## config.mk

```make
export PLATFORM = asap7
export DESIGN_NAME = object_state_drawer_flat
export DESIGN_NICKNAME = d
export VERILOG_FILES = /design/src/rtl/object_state_drawer_if.sv /design/src/rtl/object_state_drawer.sv /design/src/flat_wrapper.sv
export SDC_FILE = /design/constraint.sdc
export NUM_CORES = 1
export LEC_CHECK = 0
export BUFFER_PORTS_ARGS = -buffer_cell BUFx2_ASAP7_75t_R
export CAP_MARGIN = 20
export CORE_ASPECT_RATIO = 0.6
export CORE_MARGIN = 1
export CORE_UTILIZATION = 35
export CORNER = TC
export DETAILED_ROUTE_END_ITERATION = 16
export PLACE_DENSITY_LB_ADDON = 0.05
export SYNTH_ARGS = -nofsm -noshare
export SYNTH_HDL_FRONTEND = slang
export SYNTH_SLANG_ARGS = --single-unit
```

## constraint.sdc

```tcl
# times in ps, capacitances in fF
create_clock -name clk -period 550 [get_ports clk]
set_clock_uncertainty 15 [all_clocks]
set_input_delay 110 -clock clk [delete_from_list [all_inputs] [get_ports clk]]
set_output_delay 110 -clock clk [all_outputs]
set_load 2 [all_outputs]
```

## src/rtl/object_state_drawer_if.sv

```systemverilog
// rtl/object_state_drawer_if.sv - object record, scan pixel and draw result signals of object_state_drawer
interface object_state_drawer_if;
    logic              frame_start;
    logic [0:4][0:10]  object_state;
    logic [10:0]       pixelX;
    logic [10:0]       pixelY;
    logic              pixel_valid;
    logic              blink;
    logic              drawing_request;
    logic [10:0]       offsetX;
    logic [10:0]       offsetY;
    logic [10:0]       img_id;

    modport master (
        output frame_start, object_state, pixelX, pixelY, pixel_valid, blink,
        input  drawing_request, offsetX, offsetY, img_id
    );

    modport slave (
        input  frame_start, object_state, pixelX, pixelY, pixel_valid, blink,
        output drawing_request, offsetX, offsetY, img_id
    );
endinterface

```

## src/rtl/object_state_drawer.sv

```systemverilog
// rtl/object_state_drawer.sv - per-frame object record latch and 2-stage pixel hit test (optional blink: OBJECT_DRAWER_BLINK_EN)
module object_state_drawer #(
    parameter int SCREEN_W     = 640,
    parameter int SCREEN_H     = 480,
    parameter int BLINK_FRAMES = 8
) (
    input  logic               clk,
    input  logic               resetN,
    object_state_drawer_if.slave bus
);
    localparam logic [11:0] SCREEN_W12 = 12'(SCREEN_W);
    localparam logic [11:0] SCREEN_H12 = 12'(SCREEN_H);

    logic        fs_d_q;
    logic [10:0] img_q, x_q, y_q, w_q, h_q;

    logic        hit_d, hit_q;
    logic [10:0] dx_d, dy_d, dx_q, dy_q;

    logic        draw_ok;
    logic        suppress;
    logic        dr_q;
    logic [10:0] ox_q, oy_q;

    // The producer updates object_state on the frame_start edge, so capture one cycle later.
    always_ff @(posedge clk or negedge resetN) begin
        if (!resetN) begin
            fs_d_q <= 1'b0;
            img_q  <= '0;
            x_q    <= '0;
            y_q    <= '0;
            w_q    <= '0;
            h_q    <= '0;
        end else begin
            fs_d_q <= bus.frame_start;
            if (fs_d_q) begin
                img_q <= bus.object_state[0];
                x_q   <= bus.object_state[1];
                y_q   <= bus.object_state[2];
                w_q   <= bus.object_state[3];
                h_q   <= bus.object_state[4];
            end
        end
    end

    logic [11:0] px12, py12, x12, y12, x_end, y_end;

    // 12-bit sums keep an object hanging past the screen edge from wrapping to column/row 0.
    always_comb begin
        px12  = {1'b0, bus.pixelX};
        py12  = {1'b0, bus.pixelY};
        x12   = {1'b0, x_q};
        y12   = {1'b0, y_q};
        x_end = x12 + {1'b0, w_q};
        y_end = y12 + {1'b0, h_q};
        hit_d = bus.pixel_valid
              && (px12 >= x12) && (px12 < x_end)
              && (py12 >= y12) && (py12 < y_end)
              && (px12 < SCREEN_W12) && (py12 < SCREEN_H12);
        dx_d  = bus.pixelX - x_q;
        dy_d  = bus.pixelY - y_q;
    end

`ifdef OBJECT_DRAWER_BLINK_EN
    localparam int CNT_W = (2 * BLINK_FRAMES > 1) ? $clog2(2 * BLINK_FRAMES) : 1;
    localparam logic [CNT_W-1:0] CNT_LAST = CNT_W'(2 * BLINK_FRAMES - 1);
    localparam logic [CNT_W-1:0] CNT_HALF = CNT_W'(BLINK_FRAMES);

    logic [CNT_W-1:0] blink_cnt_q;

    always_ff @(posedge clk or negedge resetN) begin
        if (!resetN) begin
            blink_cnt_q <= '0;
        end else if (!bus.blink) begin
            blink_cnt_q <= '0;
        end else if (fs_d_q) begin
            blink_cnt_q <= (blink_cnt_q == CNT_LAST) ? '0 : blink_cnt_q + 1'b1;
        end
    end

    assign suppress = bus.blink && (blink_cnt_q >= CNT_HALF);
`else
    logic unused_blink;
    assign unused_blink = bus.blink & (BLINK_FRAMES > 0);
    assign suppress     = 1'b0;
`endif

    assign draw_ok = hit_q && !suppress;

    // Stage 1 holds the result of the record in force when the pixel arrived, so a capture never disturbs it.
    always_ff @(posedge clk or negedge resetN) begin
        if (!resetN) begin
            hit_q <= 1'b0;
            dx_q  <= '0;
            dy_q  <= '0;
            dr_q  <= 1'b0;
            ox_q  <= '0;
            oy_q  <= '0;
        end else begin
            hit_q <= hit_d;
            dx_q  <= dx_d;
            dy_q  <= dy_d;
            dr_q  <= draw_ok;
            ox_q  <= draw_ok ? dx_q : 11'd0;
            oy_q  <= draw_ok ? dy_q : 11'd0;
        end
    end

    assign bus.drawing_request = dr_q;
    assign bus.offsetX         = ox_q;
    assign bus.offsetY         = oy_q;
    assign bus.img_id          = img_q;
endmodule

```

## src/flat_wrapper.sv

```systemverilog
// flat-port wrapper written by rule: the top's interface ports become plain ports
module object_state_drawer_flat 
#(
    parameter int SCREEN_W     = 640,
    parameter int SCREEN_H     = 480,
    parameter int BLINK_FRAMES = 8
)
  (clk, resetN, bus_frame_start, bus_object_state, bus_pixelX, bus_pixelY, bus_pixel_valid, bus_blink, bus_drawing_request, bus_offsetX, bus_offsetY, bus_img_id);
  object_state_drawer_if bus_i ();
  input  logic clk;
  input  logic resetN;
  input wire logic [$bits(bus_i.frame_start)-1:0] bus_frame_start;
  input wire logic [$bits(bus_i.object_state)-1:0] bus_object_state;
  input wire logic [$bits(bus_i.pixelX)-1:0] bus_pixelX;
  input wire logic [$bits(bus_i.pixelY)-1:0] bus_pixelY;
  input wire logic [$bits(bus_i.pixel_valid)-1:0] bus_pixel_valid;
  input wire logic [$bits(bus_i.blink)-1:0] bus_blink;
  output wire logic [$bits(bus_i.drawing_request)-1:0] bus_drawing_request;
  output wire logic [$bits(bus_i.offsetX)-1:0] bus_offsetX;
  output wire logic [$bits(bus_i.offsetY)-1:0] bus_offsetY;
  output wire logic [$bits(bus_i.img_id)-1:0] bus_img_id;
  assign bus_i.frame_start = bus_frame_start;
  assign bus_i.object_state = bus_object_state;
  assign bus_i.pixelX = bus_pixelX;
  assign bus_i.pixelY = bus_pixelY;
  assign bus_i.pixel_valid = bus_pixel_valid;
  assign bus_i.blink = bus_blink;
  assign bus_drawing_request = bus_i.drawing_request;
  assign bus_offsetX = bus_i.offsetX;
  assign bus_offsetY = bus_i.offsetY;
  assign bus_img_id = bus_i.img_id;
  object_state_drawer #(.SCREEN_W(SCREEN_W), .SCREEN_H(SCREEN_H), .BLINK_FRAMES(BLINK_FRAMES)) u_core (.clk(clk), .resetN(resetN), .bus(bus_i));
endmodule
```

# After elaboration in Yosys (flattened, before gate mapping)
# Cells that the tools add are included.
[totals] regBits=102 in_bits=82 out_inout_bits=34
[op_classes] addsub=4 n_lt_le_gt_ge=6 muxes=2 n_reduce_logical=6
[ops] op="$add A11 B11 Y12" n=2
[ops] op="$lt A11 B12 Y1" n=2
[ops] op="$ge A11 B11 Y1" n=2
[ops] op="$mux W11" n=2
[ops] op="$sub A11 B11 Y11" n=2
[ops] op="$lt A11 B10 Y1 const B" n=1
[ops] op="$lt A11 B9 Y1 const B" n=1
[ops] op="$logic_and A1 B1 Y1" n=6

# Longest topological paths before layout
# Gate-level depths: netlist of the first run.
[depth] word_depth=7 ltp_mapped=14

# Worst setup path before layout of the first run
# OpenSTA, ideal clock, no wires.
[synth_timing] path_kind="input port to flip-flop" from="in bus_pixelX[0]" to="reg u_core.dx_q[10]" path_buffers=1 path_stages=13 setup_ps=18.8 required_ps=516.2 arrival_time_ps=457.8 setup_slack_ps=58.3 path_cell_list="OR2x2 BUFx2 MAJx2 MAJx2 INVx1 FAx1 MAJx2 MAJx2 MAJx2 MAJx2 MAJx2 MAJx2 XNOR2x2"
[synth_between] elab_chain_cells=1
[synth_rtl] element="start, declared" line_no="flat_wrapper.sv:14" rtl="input wire logic [$bits(bus_i.pixelX)-1:0] bus_pixelX;"
[synth_rtl] element="$sub A11 B11 Y11" line_no="object_state_drawer.sv:60" rtl="dx_d = bus.pixelX - x_q;"
[synth_rtl] element="named net u_core.dx_d[10]" line_no="object_state_drawer.sv:18" rtl="logic [10:0] dx_d, dy_d, dx_q, dy_q;"
[synth_rtl] element="end signal, assigned" line_no="object_state_drawer.sv:94" rtl="dx_q <= '0;"
[synth_rtl] element="end signal, assigned" line_no="object_state_drawer.sv:101" rtl="dx_q <= dx_d;"
[synth_rtl] element="end, declared" line_no="object_state_drawer.sv:18"
# The timed path passes the listed nets, and every way through them passes these cells.
# A chain may end at the register's enable or synchronous reset.

# Final worst setup path of the first run
[layout_timing] from="reg u_core.y_q[1]" to="reg u_core.dy_q[10]"
[layout_between] elab_chain_cells=1
[layout_rtl] element="start, declared" line_no="object_state_drawer.sv:15" rtl="logic [10:0] img_q, x_q, y_q, w_q, h_q;"
[layout_rtl] element="start signal, assigned" line_no="object_state_drawer.sv:39" rtl="y_q <= bus.object_state[2];"
[layout_rtl] element="$sub A11 B11 Y11" line_no="object_state_drawer.sv:61" rtl="dy_d = bus.pixelY - y_q;"
[layout_rtl] element="named net u_core.dy_d[10]" line_no="object_state_drawer.sv:18"
[layout_rtl] element="end signal, assigned" line_no="object_state_drawer.sv:102" rtl="dy_q <= dy_d;"
[layout_rtl] element="end, declared" line_no="object_state_drawer.sv:18"
# The timed path passes the listed nets, and every way through them passes these cells.

==> results.cfg, run 1 <==
[outcome]
outcome = finished, final reports clean

[routing]
vias = 6276
initialDrtViolationCount = 173
ant_nets = 0
top_layer = M5
viasPerCell = 6.662
drc = 0
drt_pre_antenna_iters = 4
wl_m4_um = 189
routed_wl_um = 2020
m3_length_um = 748
m2Wirelength_um = 996
wl_per_cell_um = 2.144

[cells_and_area]
most-common-layout-cells = BUFx2 (116), DFFASRHQNx1 (102), TIEHIx1 (102)
drive_above_1_share_pct = 40.21
antennaDiodeCount = 0
layout_commonest_cell = BUFx2
nets = 932
syn2layout_area_growth_pct = 14.67

[grt]
grtUsageTotal_pct = 7.087
grt_pass1_vias = 5994
grt_first_pass_wirelength_um = 3143
grt_max_degree = 63
grt_overflow = 0

[worst_setup_path]
crit_type = register to register
cp-start-kind = register
cp.required_ps = 574
cp_data_arrival_time_ps = 520
path_max_fanout = 4
crit_path_end_kind = register

[clocking]
postCtsSetupRepairBufs = 0
htree_num_levels = 3
cts.hold.buffers_added = 0
cts_resized = 0
clk_path_buf_depth = 2
path_clk_slew_ps = 19
cts_tree = done
cts_num_sinks = 102
ctsRootBufferMaster = BUFx8
cts_made_buffers = 9
clock_latency_ps = 57

[floorplanning]
die-area_um2 = 353.5
num_io_pins = 116
die_h_um = 14.97
start_util_pct = 35.88
rows = 47
die_x_um = 23.61
core_um2 = 273.4

[sta]
relSlewSlack_pct = 20.95
tightest_slew_ps = 253.0
grt_setup_unrepaired = false
drv_slew = 0
finalSetupViolations = 0
fmax_mhz = 2015
tns_ps = 0
fin_crit_sh_pct = 90.22
min_period_ps = 496.2
hold_viol = 0

[synthesis]
synth_top_area_share_pct = 39.41
async_reset_ff_share_pct = 100.0
synth.area.top_cells = DFFASRHQNx1 (39%), XNOR2x2 (8.3%), OAI21x1 (5.2%), NAND2x1 (4.5%), XOR2x2 (3.6%)
syn_avg_cell_area_um2 = 0.1491
syn_inst = 658
post_synth_num_cell_types = 42
ys_seq_area_share_pct = 39.41
synth_flop_cell = DFFASRHQNx1
ys_warn_count = 1
yosys.area.top_type = DFFASRHQNx1
ys_ff_latch = 102
synth.cell_area_um2 = 98.11

[power_and_ir_drop]
power.total_mw = 0.5908
leakagePower_nw = 70.97
powerDensity_nw_per_um2 = 5251
peakVddDrop_mv = 1.783

[placement]
io_buffer_count = 114
place.gp.congestion = 0.5646
hpwlAfterDp_um = 1633

[worst_hold_path]
hold_path.class = register to register

[run]
max_cap_viol_count = 0
cell usage after synthesis (5+ instances only):
| master | number |
|---|---|
| OAI21x1 | 44 |
| NAND2x1 | 50 |
| AND4x1 | 5 |
| OR4x1 | 13 |
| AO221x1 | 9 |
| OA211x2 | 15 |
| FAx1 | 7 |
| DFFASRHQNx1 | 102 |
| BUFx6f | 6 |
| OR5x1 | 5 |
| AO21x1 | 40 |
| OA21x2 | 13 |
| XOR2x2 | 22 |
| OR2x2 | 17 |
| NAND3x1 | 5 |
| INVx1 | 65 |
| XNOR2x2 | 51 |
| AND2x2 | 40 |
| AND3x1 | 8 |
| AOI21x1 | 5 |
| BUFx3 | 8 |
| MAJx2 | 26 |
| BUFx2 | 32 |
| NOR2x1 | 29 |
worst paths after layout:
check,from,to,slack (ps),depth (start not counted)
max,u_core.y_q[1]$_DFFE_PN0P_,u_core.dy_q[10]$_DFF_PN0_,54,13
min,u_core.dy_q[5]$_DFF_PN0_,u_core.bus.offsetY[5]$_DFF_PN0_,34,1
max reg2reg,u_core.y_q[1]$_DFFE_PN0P_,u_core.dy_q[10]$_DFF_PN0_,54,13
min reg2reg,u_core.dy_q[5]$_DFF_PN0_,u_core.bus.offsetY[5]$_DFF_PN0_,34,1
max in group asynchronous,resetN,u_core.dy_q[3]$_DFF_PN0_,334,2
min in group asynchronous,resetN,u_core.bus.img_id[5]$_DFFE_PN0P_,63,1
through the flow:
step	util [%]	area, µm²	setup WS [ps]	instances	hold WS (ps)
6_report	41.15	112.5	53.81	942	34.26
4_1_cts	41.15	112.5	56.87	942	35.42
3_3_place_gp	40.29	110.2	26.73	926	38.77
3_5_place_dp	40.29	110.2	24.89	926	38.44
2_1_floorplan	-	102.5	58.33	759	37.73
5_1_grt	41.15	112.5	39.58	942	33.67
registers in the layout (all words and copies together), names as in the netlist:
signal / flops
u_core.bus.offsetY: 11
u_core.dx_q: 11
u_core.hit_q: 1
u_core.bus.drawing_request: 1
u_core.w_q: 11
u_core.dy_q: 11
u_core.bus.img_id: 11
u_core.x_q: 11
u_core.y_q: 11
u_core.h_q: 11
u_core.bus.offsetX: 11
u_core.fs_d_q: 1
cell type report:
type	instances	area, µm²
clock buffers	14	2.172
clock inverters	2	0.1750
fillers	1441	160.9
inverters	65	2.872
multi-input cells	442	52.42
flip-flops and latches	102	38.67
well taps	94	2.741
tie cells	102	4.461
repair buffers	121	8.996
worst max-delay path, stage by stage, from the launching register on:
cell and delay, ps:
DFFASRHQNx1 72, INVx1 36, FAx1 30, INVx1 20, FAx1 34, INVx1 24
FAx1 30, MAJx2 37, MAJx2 31, MAJx2 30, MAJx2 31, MAJx2 30
MAJx2 28, XNOR2x2 29
report_power, final:
| group | internal (mW) | leakage, nW | switching (mW) | total [mW] |
|---|---|---|---|---|
| clock network | 0.0764 | 3.10 | 0.0723 | 0.149 |
| logic | 0.119 | 50.8 | 0.100 | 0.219 |
| registers | 0.194 | 17.0 | 0.0285 | 0.223 |
| total | 0.390 | 71.0 | 0.201 | 0.591 |
metal layers:
layer,vias to the layer above,GRT usage (%)
M1,2444,-
M2,3505,19.06
M3,258,10.37
M4,69,3.665
M5,0,2.376
M6,0,0
M7,-,0
cell families after synthesis:
kind of cell	count (synthesis)	share of synthesized area [%]
AO/OA/AOI/OAI	155	19.20
flip-flops	102	39.41
adder cells (fa/ha/maj)	33	4.934
XOR/XNOR	75	12.29
AND/OR/NAND/NOR	179	17.00
buffers and inverters	113	7.118
other	1	0.04458
(Power assumes the default switching activity.)
==> run 2: changes to the inputs <==
--- a/config.mk
+++ b/config.mk
@@ -7,12 +7,12 @@
 export LEC_CHECK = 0
 export BUFFER_PORTS_ARGS = -buffer_cell BUFx2_ASAP7_75t_R
 export CAP_MARGIN = 20
-export CORE_ASPECT_RATIO = 0.6
 export CORE_MARGIN = 1
 export CORE_UTILIZATION = 35
 export CORNER = TC
 export DETAILED_ROUTE_END_ITERATION = 16
 export PLACE_DENSITY_LB_ADDON = 0.05
+export SETUP_SLACK_MARGIN = 10.0
 export SYNTH_ARGS = -nofsm -noshare
 export SYNTH_HDL_FRONTEND = slang
 export SYNTH_SLANG_ARGS = --single-unit
==> results.cfg, run 2 (synthesis results as in run 1) <==
[outcome]
outcome = finished, final reports clean

[floorplanning]
num_io_pins = 116
rows = 61
die_h_um = 18.74
core_um2 = 274.8
die-area_um2 = 351.3
die_x_um = 18.74
start_util_pct = 35.70

[worst_setup_path]
crit_path_end = u_core.dy_q[10]$_DFF_PN0_
r2r-end = u_core.dy_q[10]$_DFF_PN0_
path_max_fanout = 4
cp.required_ps = 586
crit_path_end_kind = register
critPathMostFrequentCell = MAJx2
cp_data_arrival_time_ps = 526
crit_path_max_incr_delay_ps = 75
critical-path-slowest-cell = DFFASRHQNx1
rrSetupSlack_ps = 60
rr_worst_depth = 13
cp_cell_sequence = INVx1 > FAx1 > INVx1 > FAx1 > INVx1 > FAx1 > MAJx2 > MAJx2 > MAJx2 > MAJx2 > MAJx2 > MAJx2 > XNOR2x2
cp-start-kind = register
reg2reg_from = u_core.y_q[1]$_DFFE_PN0P_
startpoint = u_core.y_q[1]$_DFFE_PN0P_
crit_cells = 13
cp_num_buf_inv = 3
crit_type = register to register
path_delay_family = adder cells

[clocking]
ctsRootBufferMaster = BUFx4
cts.hold.buffers_added = 0
cts_tree = done
postCtsSetupRepairBufs = 0
path_clk_slew_ps = 32
cts_num_sinks = 102
clock_latency_ps = 68
clk_path_buf_depth = 2
cts_resized = 0
htree_num_levels = 3
cts_made_buffers = 9

[cells_and_area]
fillers = 1404
drive_above_1_share_pct = 40.07
multi_input_area_um2 = 52.42
seq_area_um2 = 38.67
antennaDiodeCount = 0
syn2layout_area_growth_pct = 15.02
most-common-layout-cells = BUFx2 (113), DFFASRHQNx1 (102), TIEHIx1 (102)
nets = 930
layout_commonest_cell = BUFx2

[grt]
grt_max_degree = 61
grt_first_pass_wirelength_um = 3031
grtUsagem2_pct = 16.42
m4_usage_pct = 2.540
grt_pass1_vias = 5957
grt_overflow = 0
m3_usage_pct = 12.09
grt_busiest_layer = M2
grtUsageTotal_pct = 6.757

[routing]
initialDrtViolationCount = 158
ant_nets = 0
viasPerCell = 6.497
vias = 6289
wl_per_cell_um = 1.958
drc = 0
drt_pre_antenna_iters = 4
wl_m4_um = 155
routed_wl_um = 1895
m3_length_um = 834
m2Wirelength_um = 820

[power_and_ir_drop]
powerDensity_nw_per_um2 = 5069
leakagePower_nw = 70.35
peakVddDrop_mv = 1.594

[worst_hold_path]
hold_path.class = primary input to register

[placement]
place.gp.congestion = 0.5553
io_buffer_count = 114
hpwlAfterDp_um = 1535

[sta]
grt_setup_unrepaired = false
finalSetupViolations = 0
holdWs_ps = 24.13
min_period_ps = 490.3
tns_ps = 0
relSlewSlack_pct = 23.09
fin_crit_sh_pct = 89.14
hold_viol = 0
fmax_mhz = 2040
tightest_slew_ps = 246.1
drv_slew = 0

[run]
max_cap_viol_count = 0
[run 2: cell type report]
class | count | share of cell area [%]
Multi-Input combinational cell | 442 | 46.45
Sequential cell | 102 | 34.26
Timing Repair Buffer | 119 | 7.920
Tie cell | 102 | 3.953
Tap cell | 122 | 3.152
Inverter | 65 | 2.545
Clock buffer | 12 | 1.331
Clock inverter | 4 | 0.3876
[run 2: how the worst min path moves through the flow]
stage | startpoint | endpoint | slack [ps] | cells after the start
final | bus_frame_start | u_core.fs_d_q$_DFF_PN0_ | 24 | 1
after global routing | bus_frame_start | u_core.fs_d_q$_DFF_PN0_ | 17 | 1
after CTS | bus_frame_start | u_core.fs_d_q$_DFF_PN0_ | 20 | 1
after detailed placement | u_core.dy_q[1]$_DFF_PN0_ | u_core.bus.offsetY[1]$_DFF_PN0_ | 38 | 1
after global placement | u_core.dy_q[7]$_DFF_PN0_ | u_core.bus.offsetY[7]$_DFF_PN0_ | 38 | 1
after floorplan | u_core.dx_q[10]$_DFF_PN0_ | u_core.bus.offsetX[10]$_DFF_PN0_ | 38 | 1
[run 2: routing by layer]
metal	vias up	part of all wire [%]
M5	0	4.5
M6	0	0
M2	3527	43
M1	2443	-
M7	-	0
M3	258	44
M4	61	8.2
[run 2: where the power goes]
part	total [mW]	internal, mW	switching (mW)	leakage [nW]
combinational	0.217	0.119	0.0978	50.8
clock	0.134	0.0558	0.0779	2.49
sequential	0.221	0.193	0.0284	17.0
total	0.572	0.368	0.204	70.4
[run 2: per-stage QoR]
stage	total power, mW	utilization, %	area, µm²	std cells	setup WS [ps]
after floorplan	0.4155	-	102.5	759	58.33
after global placement	0.4428	40.36	110.9	952	33.28
after detailed placement	0.4455	40.36	110.9	952	32.65
after CTS	0.5784	41.06	112.8	968	57.98
after global routing	0.5955	41.06	112.8	968	40.41
final	0.5721	41.06	112.8	968	59.73
==> run 3: changes to the inputs <==
--- a/config.mk
+++ b/config.mk
@@ -11,7 +11,7 @@
 export CORE_UTILIZATION = 35
 export CORNER = TC
 export DETAILED_ROUTE_END_ITERATION = 16
-export PLACE_DENSITY_LB_ADDON = 0.05
+export PLACE_DENSITY = 0.52
 export SETUP_SLACK_MARGIN = 10.0
 export SYNTH_ARGS = -nofsm -noshare
 export SYNTH_HDL_FRONTEND = slang
==> results.cfg, run 3 (synthesis results as in run 1) <==
[outcome]
outcome = finished, final reports clean

[cells_and_area]
antennaDiodeCount = 0
nets = 931
most-common-layout-cells = BUFx2 (114), DFFASRHQNx1 (102), TIEHIx1 (102)
layout_commonest_cell = BUFx2
drive_above_1_share_pct = 40.14
fillers = 1477
syn2layout_area_growth_pct = 14.83

[routing]
wl_per_cell_um = 1.864
m2Wirelength_um = 798
routed_wl_um = 1806
vias = 6130
wl_m4_um = 150
drc = 0
viasPerCell = 6.326
initialDrtViolationCount = 244
ant_nets = 0
m3_length_um = 751
drt_pre_antenna_iters = 4

[worst_setup_path]
cp_data_arrival_time_ps = 521
crit_type = register to register
crit_cells = 13
cp_num_buf_inv = 3
rr_worst_depth = 13
critical-path-slowest-cell = DFFASRHQNx1
path_delay_family = adder cells
path_max_fanout = 4
cp-start-kind = register
cp.required_ps = 584
critPathMostFrequentCell = MAJx2
crit_path_max_incr_delay_ps = 75
cp_cell_sequence = INVx1 > FAx1 > INVx1 > FAx1 > INVx1 > FAx1 > MAJx2 > MAJx2 > MAJx2 > MAJx2 > MAJx2 > MAJx2 > XNOR2x2
crit_path_end_kind = register

[power_and_ir_drop]
peakVddDrop_mv = 1.374
sw_frac_of_total_pct = 35.51
clock_power_share_pct = 22.0
pwr-share-seq_pct = 39.4
p_sw_mw = 0.1990
share_comb_of_total_power_pct = 38.6
power_report.internal_total_mw = 0.3612
powerDensity_nw_per_um2 = 4973
leakagePower_nw = 69.97

[clocking]
path_clk_slew_ps = 31
cts_made_buffers = 9
cts_resized = 0
postCtsSetupRepairBufs = 0
htree_num_levels = 3
clk_path_buf_depth = 2
cts_num_sinks = 102
cts_tree = done
cts.hold.buffers_added = 0
ctsRootBufferMaster = BUFx4
clock_latency_ps = 68

[sta]
fmax_mhz = 2054
min_period_ps = 486.8
hold_viol = 0
grt_setup_unrepaired = false
tns_ps = 0
tightest_slew_ps = 246.3
relSlewSlack_pct = 23.02
setup_ws_ps = 63.22
finalSetupViolations = 0
fin_crit_sh_pct = 88.51
drv_slew = 0

[floorplanning]
start_util_pct = 35.70
die-area_um2 = 351.3
num_io_pins = 116
die_x_um = 18.74
core_um2 = 274.8
die_h_um = 18.74
rows = 61

[grt]
grt_pass1_vias = 5690
grt_first_pass_wirelength_um = 2840
grt_overflow = 0
grtUsageTotal_pct = 6.390
grt_max_degree = 61

[worst_hold_path]
hold_path.class = primary input to register
whs_path_depth = 1

[placement]
dp_slack_ps = 34.92
place.gp.congestion = 0.5407
io_buffer_count = 114
hpwlAfterDp_um = 1421

[run]
max_cap_viol_count = 0
## run 3: area by class of cell
class | instances | area [µm²] | share of cell area [%]
clock buffer | 12 | 1.371 | 1.217
clock inverter | 4 | 0.3499 | 0.3106
inverter | 65 | 2.872 | 2.549
multi-input combinational | 442 | 52.42 | 46.53
sequential | 102 | 38.67 | 34.32
tap | 122 | 3.558 | 3.158
tie | 102 | 4.461 | 3.960
timing repair buffer | 120 | 8.967 | 7.959
## run 3: worst paths after layout
kind                                      startpoint                               to  slack, ps
max                        u_core.y_q[1]$_DFFE_PN0P_        u_core.dy_q[10]$_DFF_PN0_         63
min                                  bus_frame_start          u_core.fs_d_q$_DFF_PN0_         23
max reg2reg                u_core.y_q[1]$_DFFE_PN0P_        u_core.dy_q[10]$_DFF_PN0_         63
min reg2reg                 u_core.dx_q[7]$_DFF_PN0_  u_core.bus.offsetX[7]$_DFF_PN0_         33
max in group asynchronous                     resetN         u_core.dy_q[4]$_DFF_PN0_        357
min in group asynchronous                     resetN        u_core.x_q[2]$_DFFE_PN0P_         45
## run 3: layer usage
metal | global-route usage (%) | share of wire (%)
M7 | 0 | 0
M5 | 3.017 | 5.8
M3 | 10.61 | 42
M2 | 15.86 | 44
M4 | 2.427 | 8.3
M6 | 0 | 0
## run 3: stage by stage
stage / area, µm² / power, mW / hold slack, ps / instances / utilization (%)
floorplan: 102.5 / 0.4155 / 37.73 / 759 / -
global placement: 110.9 / 0.4432 / 38.40 / 953 / 40.37
detailed placement: 110.9 / 0.4441 / 38.45 / 953 / 40.37
CTS: 112.7 / 0.5668 / 20.10 / 969 / 40.99
global route: 112.7 / 0.5851 / 17.02 / 969 / 40.99
finish: 112.7 / 0.5603 / 22.65 / 969 / 40.99
## run 3: power by group through the flow
| stage | Sequential (mW) | Combinational, mW | Clock (mW) |
|---|---|---|---|
| global route | 0.223 | 0.228 | 0.134 |
| global placement | 0.227 | 0.217 | 0 |
| floorplan | 0.212 | 0.203 | 0 |
| detailed placement | 0.227 | 0.217 | 0 |
| CTS | 0.221 | 0.218 | 0.128 |
| finish | 0.221 | 0.216 | 0.123 |
